## config.mk

```make
export PLATFORM = ihp-sg13g2
export DESIGN_NAME = uart
export DESIGN_NICKNAME = d
export VERILOG_FILES = /design/src/rtl/uart_pkg.sv /design/src/rtl/uart_baud.sv /design/src/rtl/uart.sv
export SDC_FILE = /design/constraint.sdc
export NUM_CORES = 1
export LEC_CHECK = 0
export CELL_PAD_IN_SITES_DETAIL_PLACEMENT = 1
export CELL_PAD_IN_SITES_GLOBAL_PLACEMENT = 1
export CORE_MARGIN = 24
export CORE_UTILIZATION = 28
export CTS_CLUSTER_SIZE = 4
export DETAILED_ROUTE_END_ITERATION = 16
export DONT_BUFFER_PORTS = 1
export PLACE_DENSITY_LB_ADDON = 0.1
export SYNTH_ARGS = -nofsm -noshare
export SYNTH_HDL_FRONTEND = slang
export SYNTH_SLANG_ARGS = --single-unit
```

## constraint.sdc

```tcl
create_clock -name clk -period 1.7 [get_ports clk]
set_clock_uncertainty 0.05 [all_clocks]
set_input_delay 0.17 -clock clk [delete_from_list [all_inputs] [get_ports clk]]
set_output_delay 0.17 -clock clk [all_outputs]
set_load 0.05 [all_outputs]
```

## src/rtl/uart_pkg.sv

```systemverilog
// Shared constants and the receiver state type for the UART.
package uart_pkg;
  localparam int OVERSAMPLE   = 8;  // sample ticks per bit
  localparam int DATA_BITS    = 8;
  localparam int START_SAMPLE = 4;  // ticks from start edge to mid start bit
  localparam int FRAME_BITS   = DATA_BITS + 2;

  typedef enum logic [1:0] {RX_IDLE, RX_START, RX_DATA, RX_STOP} rx_state_e;
endpackage

```

## src/rtl/uart_baud.sv

```systemverilog
// Baud timing for the UART.
// Ports:
//   clk, reset  - system clock, async active-high reset
//   samp_clk    - one-clk oversample tick (accumulator carry)
//   tx_bit_clk  - one-clk tick every OVERSAMPLE samp_clk ticks (free running)
module uart_baud
  import uart_pkg::*;
#(
  parameter int Width = 16,
  parameter int Incr  = 1208
) (
  input  logic clk,
  input  logic reset,
  output logic samp_clk,
  output logic tx_bit_clk
);
  localparam int DW = $clog2(OVERSAMPLE);

  logic [Width-1:0] acc_q, acc_d;
  logic             samp_q, samp_d;
  logic [DW-1:0]    div_q, div_d;
  logic [Width:0]   sum;

  always_comb begin
    sum    = {1'b0, acc_q} + (Width+1)'(Incr);
    acc_d  = sum[Width-1:0];
    samp_d = sum[Width];
    div_d  = samp_q ? div_q + DW'(1) : div_q;
  end

  always_ff @(posedge clk or posedge reset) begin
    if (reset) begin
      acc_q  <= '0;
      samp_q <= 1'b0;
      div_q  <= '0;
    end else begin
      acc_q  <= acc_d;
      samp_q <= samp_d;
      div_q  <= div_d;
    end
  end

  assign samp_clk   = samp_q;
  assign tx_bit_clk = samp_q && (div_q == DW'(OVERSAMPLE-1));
endmodule

```

## src/rtl/uart.sv

```systemverilog
// 8N1 UART: transmitter, receiver with 8x oversampling.
// Ports:
//   clk, reset      - system clock, async active-high reset
//   rin / rout      - serial receive / transmit lines (idle high)
//   din, send       - transmit byte and level request; txbusy while sending
//   dout, ready     - received byte, one-clk valid pulse
//   samp_clk, rx_bit_clk, tx_bit_clk - timing ticks
//   ferr            - stop-bit error pulse (only with UART_FRAMING_CHECK_EN)
// Optional feature macro: UART_FRAMING_CHECK_EN.
module uart
  import uart_pkg::*;
#(
  parameter int Width = 16,
  parameter int Incr  = 1208
) (
  input  logic       clk,
  input  logic       reset,
  input  logic       rin,
  output logic       rout,
  input  logic [7:0] din,
  input  logic       send,
  output logic       txbusy,
  output logic [7:0] dout,
  output logic       ready,
  output logic       samp_clk,
  output logic       rx_bit_clk,
  output logic       tx_bit_clk
`ifdef UART_FRAMING_CHECK_EN
  , output logic     ferr
`endif
);
  uart_baud #(.Width(Width), .Incr(Incr)) u_baud (
    .clk(clk), .reset(reset), .samp_clk(samp_clk), .tx_bit_clk(tx_bit_clk)
  );

  // ---------------- transmitter ----------------
  logic                  rout_q, rout_d, txbusy_q, txbusy_d;
  logic [FRAME_BITS-1:0] tx_shift_q, tx_shift_d;
  logic [3:0]            tx_cnt_q, tx_cnt_d;

  always_comb begin
    rout_d     = rout_q;
    txbusy_d   = txbusy_q;
    tx_shift_d = tx_shift_q;
    tx_cnt_d   = tx_cnt_q;
    if (send && !txbusy_q) begin
      txbusy_d   = 1'b1;
      tx_shift_d = {1'b1, din, 1'b0};
      tx_cnt_d   = '0;
    end else if (txbusy_q && tx_bit_clk) begin
      // the tick after the stop bit has been on the line for a full bit
      if (tx_cnt_q == 4'(FRAME_BITS)) begin
        txbusy_d = 1'b0;
      end else begin
        rout_d     = tx_shift_q[0];
        tx_shift_d = {1'b1, tx_shift_q[FRAME_BITS-1:1]};
        tx_cnt_d   = tx_cnt_q + 4'd1;
      end
    end
  end

  always_ff @(posedge clk or posedge reset) begin
    if (reset) begin
      rout_q     <= 1'b1;
      txbusy_q   <= 1'b0;
      tx_shift_q <= '1;
      tx_cnt_q   <= '0;
    end else begin
      rout_q     <= rout_d;
      txbusy_q   <= txbusy_d;
      tx_shift_q <= tx_shift_d;
      tx_cnt_q   <= tx_cnt_d;
    end
  end

  assign rout   = rout_q;
  assign txbusy = txbusy_q;

  // ---------------- receiver ----------------
  logic       sync1_q, sync2_q, rx_prev_q, rx_prev_d;
  rx_state_e  rx_state_q, rx_state_d;
  logic [2:0] rx_cnt_q, rx_cnt_d, rx_nbit_q, rx_nbit_d;
  logic [7:0] rx_shift_q, rx_shift_d, dout_q, dout_d;
  logic       ready_q, ready_d, rx_bit_q, rx_bit_d, ferr_q, ferr_d;

  always_comb begin
    rx_state_d = rx_state_q;
    rx_cnt_d   = rx_cnt_q;
    rx_nbit_d  = rx_nbit_q;
    rx_shift_d = rx_shift_q;
    dout_d     = dout_q;
    ready_d    = 1'b0;
    rx_bit_d   = 1'b0;
    ferr_d     = 1'b0;
    // line level as seen at the previous tick, for start-edge detection
    rx_prev_d  = samp_clk ? sync2_q : rx_prev_q;
    if (samp_clk) begin
      unique case (rx_state_q)
        RX_IDLE: if (rx_prev_q && !sync2_q) begin
          rx_state_d = RX_START;
          rx_cnt_d   = '0;
        end
        RX_START: if (rx_cnt_q == 3'(START_SAMPLE-1)) begin
          rx_bit_d   = 1'b1;
          rx_cnt_d   = '0;
          rx_nbit_d  = '0;
          rx_state_d = sync2_q ? RX_IDLE : RX_DATA;  // high here = glitch
        end else rx_cnt_d = rx_cnt_q + 3'd1;
        RX_DATA: if (rx_cnt_q == 3'(OVERSAMPLE-1)) begin
          rx_bit_d   = 1'b1;
          rx_cnt_d   = '0;
          rx_shift_d = {sync2_q, rx_shift_q[7:1]};
          if (rx_nbit_q == 3'(DATA_BITS-1)) rx_state_d = RX_STOP;
          else rx_nbit_d = rx_nbit_q + 3'd1;
        end else rx_cnt_d = rx_cnt_q + 3'd1;
        RX_STOP: if (rx_cnt_q == 3'(OVERSAMPLE-1)) begin
          rx_bit_d   = 1'b1;
          rx_cnt_d   = '0;
          rx_state_d = RX_IDLE;
`ifdef UART_FRAMING_CHECK_EN
          if (sync2_q) begin
            dout_d  = rx_shift_q;
            ready_d = 1'b1;
          end else ferr_d = 1'b1;
`else
          dout_d  = rx_shift_q;
          ready_d = 1'b1;
`endif
        end else rx_cnt_d = rx_cnt_q + 3'd1;
        default: rx_state_d = RX_IDLE;
      endcase
    end
  end

  always_ff @(posedge clk or posedge reset) begin
    if (reset) begin
      sync1_q    <= 1'b1;
      sync2_q    <= 1'b1;
      rx_prev_q  <= 1'b1;
      rx_state_q <= RX_IDLE;
      rx_cnt_q   <= '0;
      rx_nbit_q  <= '0;
      rx_shift_q <= '0;
      dout_q     <= '0;
      ready_q    <= 1'b0;
      rx_bit_q   <= 1'b0;
      ferr_q     <= 1'b0;
    end else begin
      sync1_q    <= rin;
      sync2_q    <= sync1_q;
      rx_prev_q  <= rx_prev_d;
      rx_state_q <= rx_state_d;
      rx_cnt_q   <= rx_cnt_d;
      rx_nbit_q  <= rx_nbit_d;
      rx_shift_q <= rx_shift_d;
      dout_q     <= dout_d;
      ready_q    <= ready_d;
      rx_bit_q   <= rx_bit_d;
      ferr_q     <= ferr_d;
    end
  end

  assign dout       = dout_q;
  assign ready      = ready_q;
  assign rx_bit_clk = rx_bit_q;
`ifdef UART_FRAMING_CHECK_EN
  assign ferr = ferr_q;
`else
  logic unused_ferr;
  assign unused_ferr = ferr_q;
`endif
endmodule

```

# Yosys cells after proc, flatten, opt, wreduce, memory -nomap -nowiden
# Cells that the tools add are included.
[totals]
register_bits = 65
latchBits = 0
mem_bits_rw = 0
rom_bits = 0
out_inout_bits = 14
n_memories = 0
[classes]
add_sub_neg = 5
mul = 0
div = 0
magnitude_cmp = 0
eq_ne = 15
n_shift = 0
mux = 30
n_bitwise = 2
reduce_logical = 19
[op_table]
columns = ["operator", "n"]
rows = [
  ["$mux 10", 3],
  ["$mux 3", 6],
  ["$add 16x11->17 const B", 1],
  ["$ne 2x2->1 const B", 7],
  ["$mux 2", 6],
  ["$mux 4", 3],
  ["$add 3x1->3 const B", 3],
  ["$eq 3x3->1 const B", 3],
  ["$pmux 3 s3", 1],
  ["$reduce_and 3->1", 3],
  ["$mux 1", 8],
  ["$pmux 2 s4", 1],
  ["$pmux 3 s2", 1],
  ["$reduce_and 2->1", 3],
  ["$reduce_and 6->1", 1],
  ["$reduce_bool 2->1", 3],
  ["$reduce_and 5->1", 1],
  ["$add 4x1->4 const B", 1],
  ["$eq 2x2->1 const B", 2],
  ["$eq 4x4->1 const B", 1],
  ["$logic_and 1x1->1", 4],
  ["$eq 3x2->1 const B", 1],
  ["$eq 2x1->1 const B", 1],
  ["$logic_not 1->1", 2],
  ["4 further kinds", 5],
]

# Logic depth before layout (Yosys ltp)
# Gate-level depths: netlist of run 1.
[depth]
ltp_word = 5
ltp_mapped = 7
mapped_depth_nobuf = 5

# Cells and area by module
# From an unflattened synthesis of run 1, not the netlist that was laid out.
[hier_totals]
hier_cells = 230
area_unflattened_um2 = 4878.8
[modules_own_cells]
columns = ["module", "instances", "cells_per_inst", "area_each_um2", "seq_area_each_um2"]
rows = [
  ["uart", 1, 176, 3635.9, 2155.5],
  ["uart_baud", 1, 54, 1242.9, 832.8],
]

# Least setup slack after synthesis of run 1
# OpenSTA, ideal clock, no wires.
[synth_timing]
path_type = "reg2reg"
from = "reg u_baud.samp_q, in the netlist u_baud.samp_clk"
to = "reg tx_shift_q[2]"
setup_time_ns = 0.127
arrival_time_ns = 1.242
path_slack_ns = 0.281
path_stages_with_launch = 8
n_path_buf = 2
cell_sequence = "dfrbpq_1 -> buf_8 -> and4_2 -> and2_2 -> nor2b_2 -> buf_8 -> a21oi_1 -> a22oi_1"
[synth_via]
elab_chain_len = 4
[synth_rtl]
columns = ["item", "line", "rtl"]
rows = [
  ["start, declared", "uart_baud.sv:20", "logic samp_q, samp_d;"],
  ["start signal, assigned", "uart_baud.sv:38", "samp_q <= samp_d;"],
  ["$logic_and 1x1->1", "uart_baud.sv:44", "assign tx_bit_clk = samp_q && (div_q == DW'(OVERSAMPLE-1));"],
  ["via tx_bit_clk", "uart.sv:27", "output logic tx_bit_clk"],
  ["$logic_and 1x1->1", "uart.sv:50", "end else if (txbusy_q && tx_bit_clk) begin"],
  ["$reduce_bool 2->1 (no line)", "--", ""],
  ["$reduce_and 2->1 (no line)", "--", ""],
  ["end signal, assigned", "uart.sv:71", "tx_shift_q <= tx_shift_d;"],
  ["end, declared", "uart.sv:38", "logic [FRAME_BITS-1:0] tx_shift_q, tx_shift_d;"],
]
# The timed path passes the listed nets, and every way through them passes these cells.
# A chain may end at the register's enable or synchronous reset.

# Worst setup path in the final report of run 1
[layout_timing]
from = "reg tx_cnt_q[1]"
to = "reg tx_shift_q[8]"
[layout_via]
elab_chain_len = 3
[layout_rtl]
columns = ["item", "line", "rtl"]
rows = [
  ["start, declared", "uart.sv:39", "logic [3:0] tx_cnt_q, tx_cnt_d;"],
  ["start signal, assigned", "uart.sv:72", "tx_cnt_q <= tx_cnt_d;"],
  ["$eq 4x4->1", "uart.sv:52", "if (tx_cnt_q == 4'(FRAME_BITS)) begin"],
  ["$ne 2x2->1 (no line)", "--", ""],
  ["$reduce_and 2->1 (no line)", "--", ""],
]
# Every way passes these cells.

==> key figures, run 1 <==
STA
  • RSZ-0062 raised after global routing: no
  • Hold Worst Slack: 0.01102 ns
  • Final Hold Fails: 0
  • Final period utilization: 82.57%
  • Worst Tran Pin Value: 0.3252 ns
  • Clock period minus worst slack: 1.404 ns
  • Worst setup margin: 0.2963 ns
  • Max-slew headroom: 87.03%
  • Fin. max-slew vios: 0
  • Max-fanout violation count: 1
  • Max Fclk: 712.4 MHz
  • Endpoints failing setup: 0
  • Setup TNS: 0 ns

Detailed routing
  • Post-route ant nets: 0
  • Routed via count: 1721
  • Iter 0 DRT Violations: 103
  • Drt drc: 0
  • Vias per cell: 6.304
  • WL/cell: 26.88 um
  • Drt total wl: 7339 um
  • First-pass detailed-route iteration total: 4

Placement
  • Placed cells: 242
  • Routability Congestion: 0.4553
  • Worst slack, placed: 0.3586 ns
  • Placed cell areas: 0.004834 mm^2
  • Port bufs: 0
  • Final HPWL DP: 5339 um

Synth
  • Yosys top cell area share: 63.01%
  • Syn nets: 239
  • Yosys reg bits: 61
  • Main area contributors after synthesis: dfrbpq_1 (63%), mux2_1 (6.5%), nand2_1 (3.8%), a21oi_1 (3.1%), o21ai_1 (2.9%)
  • Yosys top cell by area: dfrbpq_1
  • Sequential share of the synthesized area: 63.01%
  • Post-Syn Area per Cell: 20.89 um^2
  • Synth warnings: 1
  • Yosys cell types: 28
  • Cell Area, Synth: 0.004743 mm^2
  • Mapped Cells: 227

GRT
  • Total GRT Usage: 3.488%
  • Vias in the first global route: 1984
  • Initial antenna violation count: 0
  • Pin count of the biggest net entering global routing: 17
  • First-pass GRT wire length: 12140 um
  • Grt total ovfl: 0

Finish
  • Final nets: 284
  • Post-layout util: 33.41%
  • ANT cells: 0
  • Post-route cell area: 0.005421 mm^2
  • Fillers: 1104
  • Area Overhead vs Synth: 14.31%
  • Share of cells above drive strength 1: 9.524%
  • Final Non-Filler Cells: 273

Outcome
  • Failing checks: fanout limit
  • Status: finished, violations left

Floorplan
  • Die H: 178.2 um
  • Die area: 0.03174 mm^2
  • Starting density of the core: 29.23%
  • Die W: 178.2 um
  • Core area: 0.01623 mm^2
  • Boundary Pins: 26
  • Row Count: 33
  • Tapcells: 0

Clock network
  • Clock sinks: 61
  • Number of setup buffers added after CTS: 0
  • Clock latency on the worst-skew pair: 0.33 ns
  • CTS tree: done
  • Cts bufs inserted: 17
  • Clock Tree Buf Depth: 2
  • Htree depth: 4
  • CTS clock-pin slew for the worst setup and hold paths: 0.03 ns
  • Root buffer cell: buf_4

Power and ir drop
  • Maximum vdd drop: 4834 uV
  • PwrDens: 575.8 mW/mm^2
  • Pleak: 685.1 nW
  • Pwr Total: 3.122 mW

Setup path
  • Worst setup SP type: flip-flop
  • Setup crit start: tx_cnt_q[1]
  • Crit path kind: flip-flop to flip-flop
  • Critical path arrival: 1.56 ns
  • Crit Path Max Fanout: 3
  • Element type at the critical path end: flip-flop
  • Worst r2r src: tx_cnt_q[1]
  • Worst path required time: 1.86 ns

Flow run
  • Max Cap Viol: 0

Min path
  • Hold path start: send
  • Hold Crit Class: input port to flip-flop
[synth_stat cells, drive strengths merged]
cell type  number
nand2          25
xnor2           9
nor2b           7
nand3b          1
dfrbpq         61
nor2            7
o21ai          15
nand3          11
and2            2
a21oi          16
a21o            4
a22oi           9
or2             3
nand4           3
mux2           17
and3            2
nand2b          6
and4            1
xor2            8
buf             5
inv            13
nor4            1
or3             1
[report_power, final]
part / internal [mW] / switching [mW]
sequential: 1.93 / 0.0113
combinational: 0.0320 / 0.0317
clock: 0.712 / 0.404
[critical path: stages (launching register included)]
cell           delay (ns)
dfrbpq_1             0.20
inv_1                0.06
nor4_1               0.29
nand2b_2             0.18
nand3_1              0.09
o21ai_1              0.05
dlygate4sd3_1        0.38
[worst paths after layout]
kind / endpoint / slack (ns) / depth (start not counted)
setup / recovery: tx_shift_q[8] / 0.30 / 6
hold / removal: tx_cnt_q[0] / 0.01 / 2
setup reg to reg: tx_shift_q[8] / 0.30 / 6
hold reg to reg: sync2_q / 0.14 / 0
max in group asynchronous: rx_shift_q[6] / 1.13 / 3
min in group asynchronous: rx_bit_clk / 0.06 / 1
[cells in the final DEF (no fill, tap or decap), types with 2 or more instances in the layout]
cell type      count
and3_1             2
xor2_1             8
a21oi_1           16
dlygate4sd3_1     11
xnor2_1            9
inv_1             16
buf_1             17
nor2b_2            2
buf_8             17
dfrbpq_1          61
o21ai_1           15
nor2b_1            5
nor2_1             6
or2_1              3
nand2b_1           5
nand3_1           11
nand2_1           25
buf_2              2
a22oi_1            9
nand4_1            3
a21o_1             4
mux2_1            17
[area by class of cell]
cell class	instances	area (um^2)	area share, %
clock buffers	17	391.9	7.229
clock inverters	3	16.33	0.3012
inverters	13	70.76	1.305
multi-input cells	148	1609	29.69
flip-flops and latches	61	2988	55.12
repair buffers	31	344.7	6.359
[state kept, by name, indices dropped and copies added, names as in the netlist, 3 cells and up]
register      count
u_baud.acc_q     13
rx_cnt_q          3
dout              8
rx_nbit_q         3
tx_cnt_q          4
rx_shift_q        8
u_baud.div_q      3
tx_shift_q        9
[logic make-up after synthesis]
logic type	after synthesis	synth area share, %
AO/OA/AOI/OAI	44	9.060
XOR/XNOR	17	5.203
buffers and inverters	18	3.061
flip-flops	61	63.01
multiplexers	17	6.504
AND/OR/NAND/NOR	70	13.16
[per-layer routing]
metal	up-vias	track usage (%)	wire (um)
Metal1	920	-	-
Metal5	-	0	0
Metal2	795	8.234	3737
Metal4	0	0	14
Metal3	6	5.957	3587
[repair_timing]
action,CTS,global route
endpoints found under the hold margin,12,0
gates resized for setup,0,0
endpoints found under the setup margin,0,0
hold buffers,11,0
Power figures use the tool's default switching activity.
==> inputs of run 2 (changes only) <==
Clock period 1.7 ns to 1.2 ns, I/O delays scaled along.
==> run 2 against run 1 <==
Compared with the run above:
- the run still ends with fanout limit unresolved
- maximum frequency grew 26%
- power grew 46%
- utilization grew 1.5 points
- worst hold slack gained 0.13 ns
- global-route usage grew 0.16 points
- cell area grew 4.6%
- combinational power grew 42%
- cell count grew 11%
- highest routed layer unchanged
==> key figures, run 2 (synthesized netlist as in run 1, its figures left out) <==
Outcome
  • Status: finished, violations left
  • Failing checks: fanout limit

Finish
  • Commonest non-fill, non-tap cell in the layout: dfrbpq_1
  • Share of cells above drive strength 1: 12.54%
  • Fillers: 1102
  • Largest regs: u_baud.acc_q x13, tx_shift_q x9
  • Largest register FFs: 13
  • Final nets: 302
  • Area of the multi-input gates: 0.001613 mm^2
  • Area Overhead vs Synth: 19.51%
  • Register area: 0.002994 mm^2
  • Most frequent cells in the layout: dfrbpq_1 (58), buf_1 (40), nand2_1 (25), mux2_1 (17), buf_8 (17)
  • Largest reg by FF count: u_baud.acc_q
  • ANT cells: 0

GRT
  • Initial antenna violation count: 0
  • Vias in the first global route: 1981
  • Pin count of the biggest net entering global routing: 17
  • Total GRT Usage: 3.651%
  • Metal4 Track Usage GR: 0%
  • Gr busiest metal: Metal2
  • First-pass GRT wire length: 12690 um
  • GR Util Metal3: 6.078%
  • Grt total ovfl: 0
  • Metal2 usage: 8.821%

Flow run
  • Max Cap Viol: 0

Setup path
  • Critical path arrival: 1.26 ns
  • Element type at the critical path end: flip-flop
  • Worst path required time: 1.35 ns
  • Crit Path Max Fanout: 5
  • R2R cell count: 6
  • Slowest stage cell on the critical path: dfrbpq_2
  • R2r endpoint: tx_shift_q[5]
  • Max incr delay on CP: 0.20 ns
  • Cell-by-cell trace of the critical path: and4_2, and2_2, nor2b_2, buf_2, a21oi_1, a22oi_1
  • Worst Path Buf+Inv: 1
  • Worst r2r src: u_baud.div_q[1]
  • Worst setup SP type: flip-flop
  • Crit path kind: flip-flop to flip-flop
  • R2r setup slk: 0.09 ns
  • CP top delay family: simple AND/OR/NAND/NOR gates

STA
  • Worst Tran Pin Value: 0.2824 ns
  • Setup TNS: 0 ns
  • Fin. max-slew vios: 0
  • Worst setup margin: 0.08544 ns
  • RSZ-0062 raised after global routing: no
  • Max-slew headroom: 88.74%
  • Final Hold Fails: 0
  • Endpoints failing setup: 0
  • Clock period minus worst slack: 1.115 ns
  • Final period utilization: 92.88%
  • Max Fclk: 897.2 MHz
  • Max-fanout violation count: 1

Clock network
  • Clock latency on the worst-skew pair: 0.33 ns
  • Htree depth: 4
  • Clock sinks: 61
  • Root buffer cell: buf_4
  • CTS tree: done
  • CTS clock-pin slew for the worst setup and hold paths: 0.03 ns
  • Cts bufs inserted: 17
  • Clock Tree Buf Depth: 2

Detailed routing
  • Iter 0 DRT Violations: 57
  • Wl on Metal2: 4192 um
  • Post-route ant nets: 0
  • Drt total wl: 7789 um
  • First-pass detailed-route iteration total: 4
  • WL/cell: 25.71 um
  • WL Metal4: 2 um
  • Drt drc: 0
  • WL Metal3: 3594 um
  • Routed via count: 1764
  • Vias per cell: 5.822

Min path
  • Hold Crit Class: flip-flop to flip-flop
  • Hold path start: sync1_q
  • Hold Path Stages: 0
  • Hold EP: sync2_q

Floorplan
  • Row Count: 33
  • Die W: 178.2 um
  • Die area: 0.03174 mm^2
  • Tapcells: 0
  • Core area: 0.01623 mm^2
  • Starting density of the core: 29.23%
  • Boundary Pins: 26
  • Die H: 178.2 um

Placement
  • Final HPWL DP: 5551 um
  • Routability Congestion: 0.4579
  • Port bufs: 0
  • Worst slack, placed: 0.01442 ns

Power and ir drop
  • Pleak: 670.7 nW
  • PwrDens: 805.8 mW/mm^2
  • Maximum vdd drop: 6699 uV
run 2: worst max-delay path by stage:
stage | from | cells after the start | slack [ns] | endpoint
floorplan | u_baud.samp_clk | 7 | -0.12 | tx_shift_q[2]
global placement | u_baud.div_q[1] | 6 | 0.05 | tx_shift_q[5]
detailed placement | u_baud.div_q[1] | 6 | 0.01 | tx_shift_q[3]
CTS | u_baud.div_q[1] | 6 | 0.01 | tx_shift_q[3]
global route | rx_state_q[1] | 5 | 0.01 | rx_state_q[0]
finish | u_baud.div_q[1] | 6 | 0.09 | tx_shift_q[5]
run 2: area by class of cell:
type / instances / area share, %
inverters: 13 / 1.280
clock inverters: 3 / 0.2881
multi-input cells: 148 / 28.46
flip-flops and latches: 61 / 52.82
clock buffers: 29 / 8.451
repair buffers: 49 / 8.707
run 2: routing by layer:
layer | vias to the layer above | part of all wire (%)
Metal5 | - | 0
Metal4 | 0 | 0.026
Metal3 | 2 | 46
Metal2 | 793 | 54
Metal1 | 969 | -
run 2: power breakdown:
group / switching (mW) / internal (mW) / total, mW
Combinational: 0.0474 / 0.0431 / 0.0906
Clock: 0.606 / 1.12 / 1.73
Sequential: 0.0153 / 2.73 / 2.75
run 2: what timing repair did:
action | CTS | global route
hold buffers | 11 | 0
endpoints found under the hold margin | 16 | 0
resized for setup | 1 | 6
setup buffers | 0 | 5
endpoints found under the setup margin | 1 | 11
run 2: through the flow:
| step | utilization (%) | cells | instance area (um^2) | power [mW] | hold WS [ns] |
|---|---|---|---|---|---|
| finish | 34.93 | 303 | 5668 | 4.567 | 0.1433 |
| global route | 34.93 | 303 | 5668 | 4.730 | 0.1160 |
| CTS | 34.55 | 298 | 5607 | 4.619 | 0.1346 |
| detailed placement | 30.38 | 255 | 4930 | 2.842 | 0.1254 |
| global placement | 30.38 | 255 | 4930 | 2.842 | 0.1235 |
| floorplan | - | 227 | 4746 | 2.812 | 0.1208 |
==> inputs of run 3 (changes only) <==
Settings changed: CAP_MARGIN from default to 20, RECOVER_POWER from default to 50.
==> run 3 against run 2 <==
Compared with the run above:
- the run still ends with fanout limit unresolved
- sequential share of layout area rose by 0.068 points
- clock-buffer cell count did not move
- critical path depth did not move
- combinational power fell by 2%
- register-to-register slack barely moved
- flip-flop and latch count did not move
- clock power barely moved
==> key figures, run 3 (synthesized netlist as in run 1, its figures left out) <==
Placement
  • Routability Congestion: 0.4579
  • Final HPWL DP: 5551 um
  • Worst slack, placed: 0.01442 ns
  • Port bufs: 0

Setup path
  • Worst path required time: 1.35 ns
  • Element type at the critical path end: flip-flop
  • Crit path kind: flip-flop to flip-flop
  • Worst setup SP type: flip-flop
  • Critical path arrival: 1.26 ns
  • Max incr delay on CP: 0.20 ns
  • Worst Path Buf+Inv: 1
  • Slowest stage cell on the critical path: dfrbpq_2
  • Cell-by-cell trace of the critical path: and4_2, and2_2, nor2b_2, buf_2, a21oi_1, a22oi_1
  • CP top delay family: simple AND/OR/NAND/NOR gates
  • Crit Path Max Fanout: 5

Outcome
  • Status: finished, violations left
  • Failing checks: fanout limit

Detailed routing
  • WL Metal4: 2 um
  • First-pass detailed-route iteration total: 3
  • WL/cell: 25.74 um
  • Routed via count: 1767
  • WL Metal3: 3606 um
  • Drt drc: 0
  • Vias per cell: 5.832
  • Iter 0 DRT Violations: 62
  • Post-route ant nets: 0
  • Drt total wl: 7799 um
  • Wl on Metal2: 4191 um

Finish
  • Largest register FFs: 13
  • Final nets: 302
  • Share of cells above drive strength 1: 11.22%
  • Fillers: 1104
  • Most frequent cells in the layout: dfrbpq_1 (58), buf_1 (43), nand2_1 (25), mux2_1 (17), buf_8 (17)
  • ANT cells: 0
  • Largest regs: u_baud.acc_q x13, tx_shift_q x9
  • Largest reg by FF count: u_baud.acc_q
  • Register area: 0.002994 mm^2
  • Commonest non-fill, non-tap cell in the layout: dfrbpq_1
  • Area of the multi-input gates: 0.001613 mm^2
  • Area Overhead vs Synth: 19.36%

GRT
  • Vias in the first global route: 1981
  • Initial antenna violation count: 0
  • Total GRT Usage: 3.651%
  • First-pass GRT wire length: 12690 um
  • Grt total ovfl: 0
  • Pin count of the biggest net entering global routing: 17

Floorplan
  • Row Count: 33
  • Tapcells: 0
  • Boundary Pins: 26
  • Starting density of the core: 29.23%
  • Core area: 0.01623 mm^2
  • Die H: 178.2 um
  • Die area: 0.03174 mm^2
  • Die W: 178.2 um

Power and ir drop
  • PwrDens: 806.5 mW/mm^2
  • Pleak: 670.8 nW
  • Logic gate share of total power: 2.0%
  • Sequential power share: 60.2%
  • Clk pwr share: 37.8%
  • Sw Pwr: 0.6685 mW
  • Maximum vdd drop: 6699 uV
  • Pwr Total: 4.565 mW
  • Net Sw Frac: 14.64%
  • P_int: 3.896 mW

STA
  • Max Fclk: 894.5 MHz
  • Hold Worst Slack: 0.1433 ns
  • Clock period minus worst slack: 1.118 ns
  • Worst Tran Pin Value: 0.2829 ns
  • Worst setup margin: 0.08211 ns
  • RSZ-0062 raised after global routing: no
  • Max-slew headroom: 88.72%
  • Endpoints failing setup: 0
  • Final Hold Fails: 0
  • Fin. max-slew vios: 0
  • Final period utilization: 93.16%
  • Max-fanout violation count: 1

Min path
  • Hold Crit Class: flip-flop to flip-flop

Clock network
  • Clock Tree Buf Depth: 2
  • Clock latency on the worst-skew pair: 0.33 ns
  • CTS tree: done
  • Cts bufs inserted: 17
  • CTS clock-pin slew for the worst setup and hold paths: 0.03 ns
  • Clock sinks: 61
  • Root buffer cell: buf_4
  • Htree depth: 4

Flow run
  • Max Cap Viol: 0
## run 3: changes by cell type in the layout (fill, tap and decap cells not counted)
| cell | before | now |
|---|---|---|
| buf_1 | 40 | 43 |
| buf_2 | 8 | 5 |
| inv_1 | 15 | 16 |
| inv_2 | 1 | 0 |
## run 3: metrics by stage
| step | std cells | setup TNS, ns | cell area, um^2 | util, % |
|---|---|---|---|---|
| CTS | 298 | 0 | 5607 | 34.55 |
| global route | 303 | 0 | 5661 | 34.89 |
| floorplan | 227 | -1.044 | 4746 | - |
| detailed placement | 255 | 0 | 4930 | 30.38 |
| finish | 303 | 0 | 5661 | 34.89 |
| global placement | 255 | 0 | 4930 | 30.38 |
## run 3: final timing paths
kind,start,to,slack (ns),depth (start not counted)
min in group asynchronous,reset,rx_nbit_q[0],0.40,2
max in group asynchronous,reset,rout,0.18,4
max,u_baud.div_q[1],tx_shift_q[5],0.08,6
max reg2reg,u_baud.div_q[1],tx_shift_q[5],0.08,6
min reg2reg,sync1_q,sync2_q,0.14,0
min,sync1_q,sync2_q,0.14,0
## run 3: what timing repair did
item	CTS	global route
gates cloned	0	0
endpoints found under the hold margin	16	0
gates resized for setup	1	6
hold buffers	11	0
setup endpoints to repair	1	11
setup buffers	0	5
## run 3: per-layer routing
layer / vias up / global-route usage (%) / part of all wire, %
Metal1: 970 / - / -
Metal4: 0 / 0 / 0.026
Metal3: 2 / 6.078 / 46
Metal5: - / 0 / 0
Metal2: 795 / 8.821 / 54
## run 3: power by group through the flow
stage	Clock [mW]	Combinational, mW	Sequential, mW
3_5_place_dp	0	0.0679	2.77
4_1_cts	1.78	0.0928	2.75
2_1_floorplan	0	0.0427	2.77
6_report	1.73	0.0892	2.75
3_3_place_gp	0	0.0682	2.77
5_1_grt	1.88	0.101	2.75
## run 3: layout make-up
| class | count | share of cell area [%] |
|---|---|---|
| Sequential cell | 61 | 52.88 |
| Multi-Input combinational cell | 148 | 28.49 |
| Timing Repair Buffer | 49 | 8.622 |
| Clock buffer | 29 | 8.462 |
| Inverter | 13 | 1.250 |
| Clock inverter | 3 | 0.2885 |
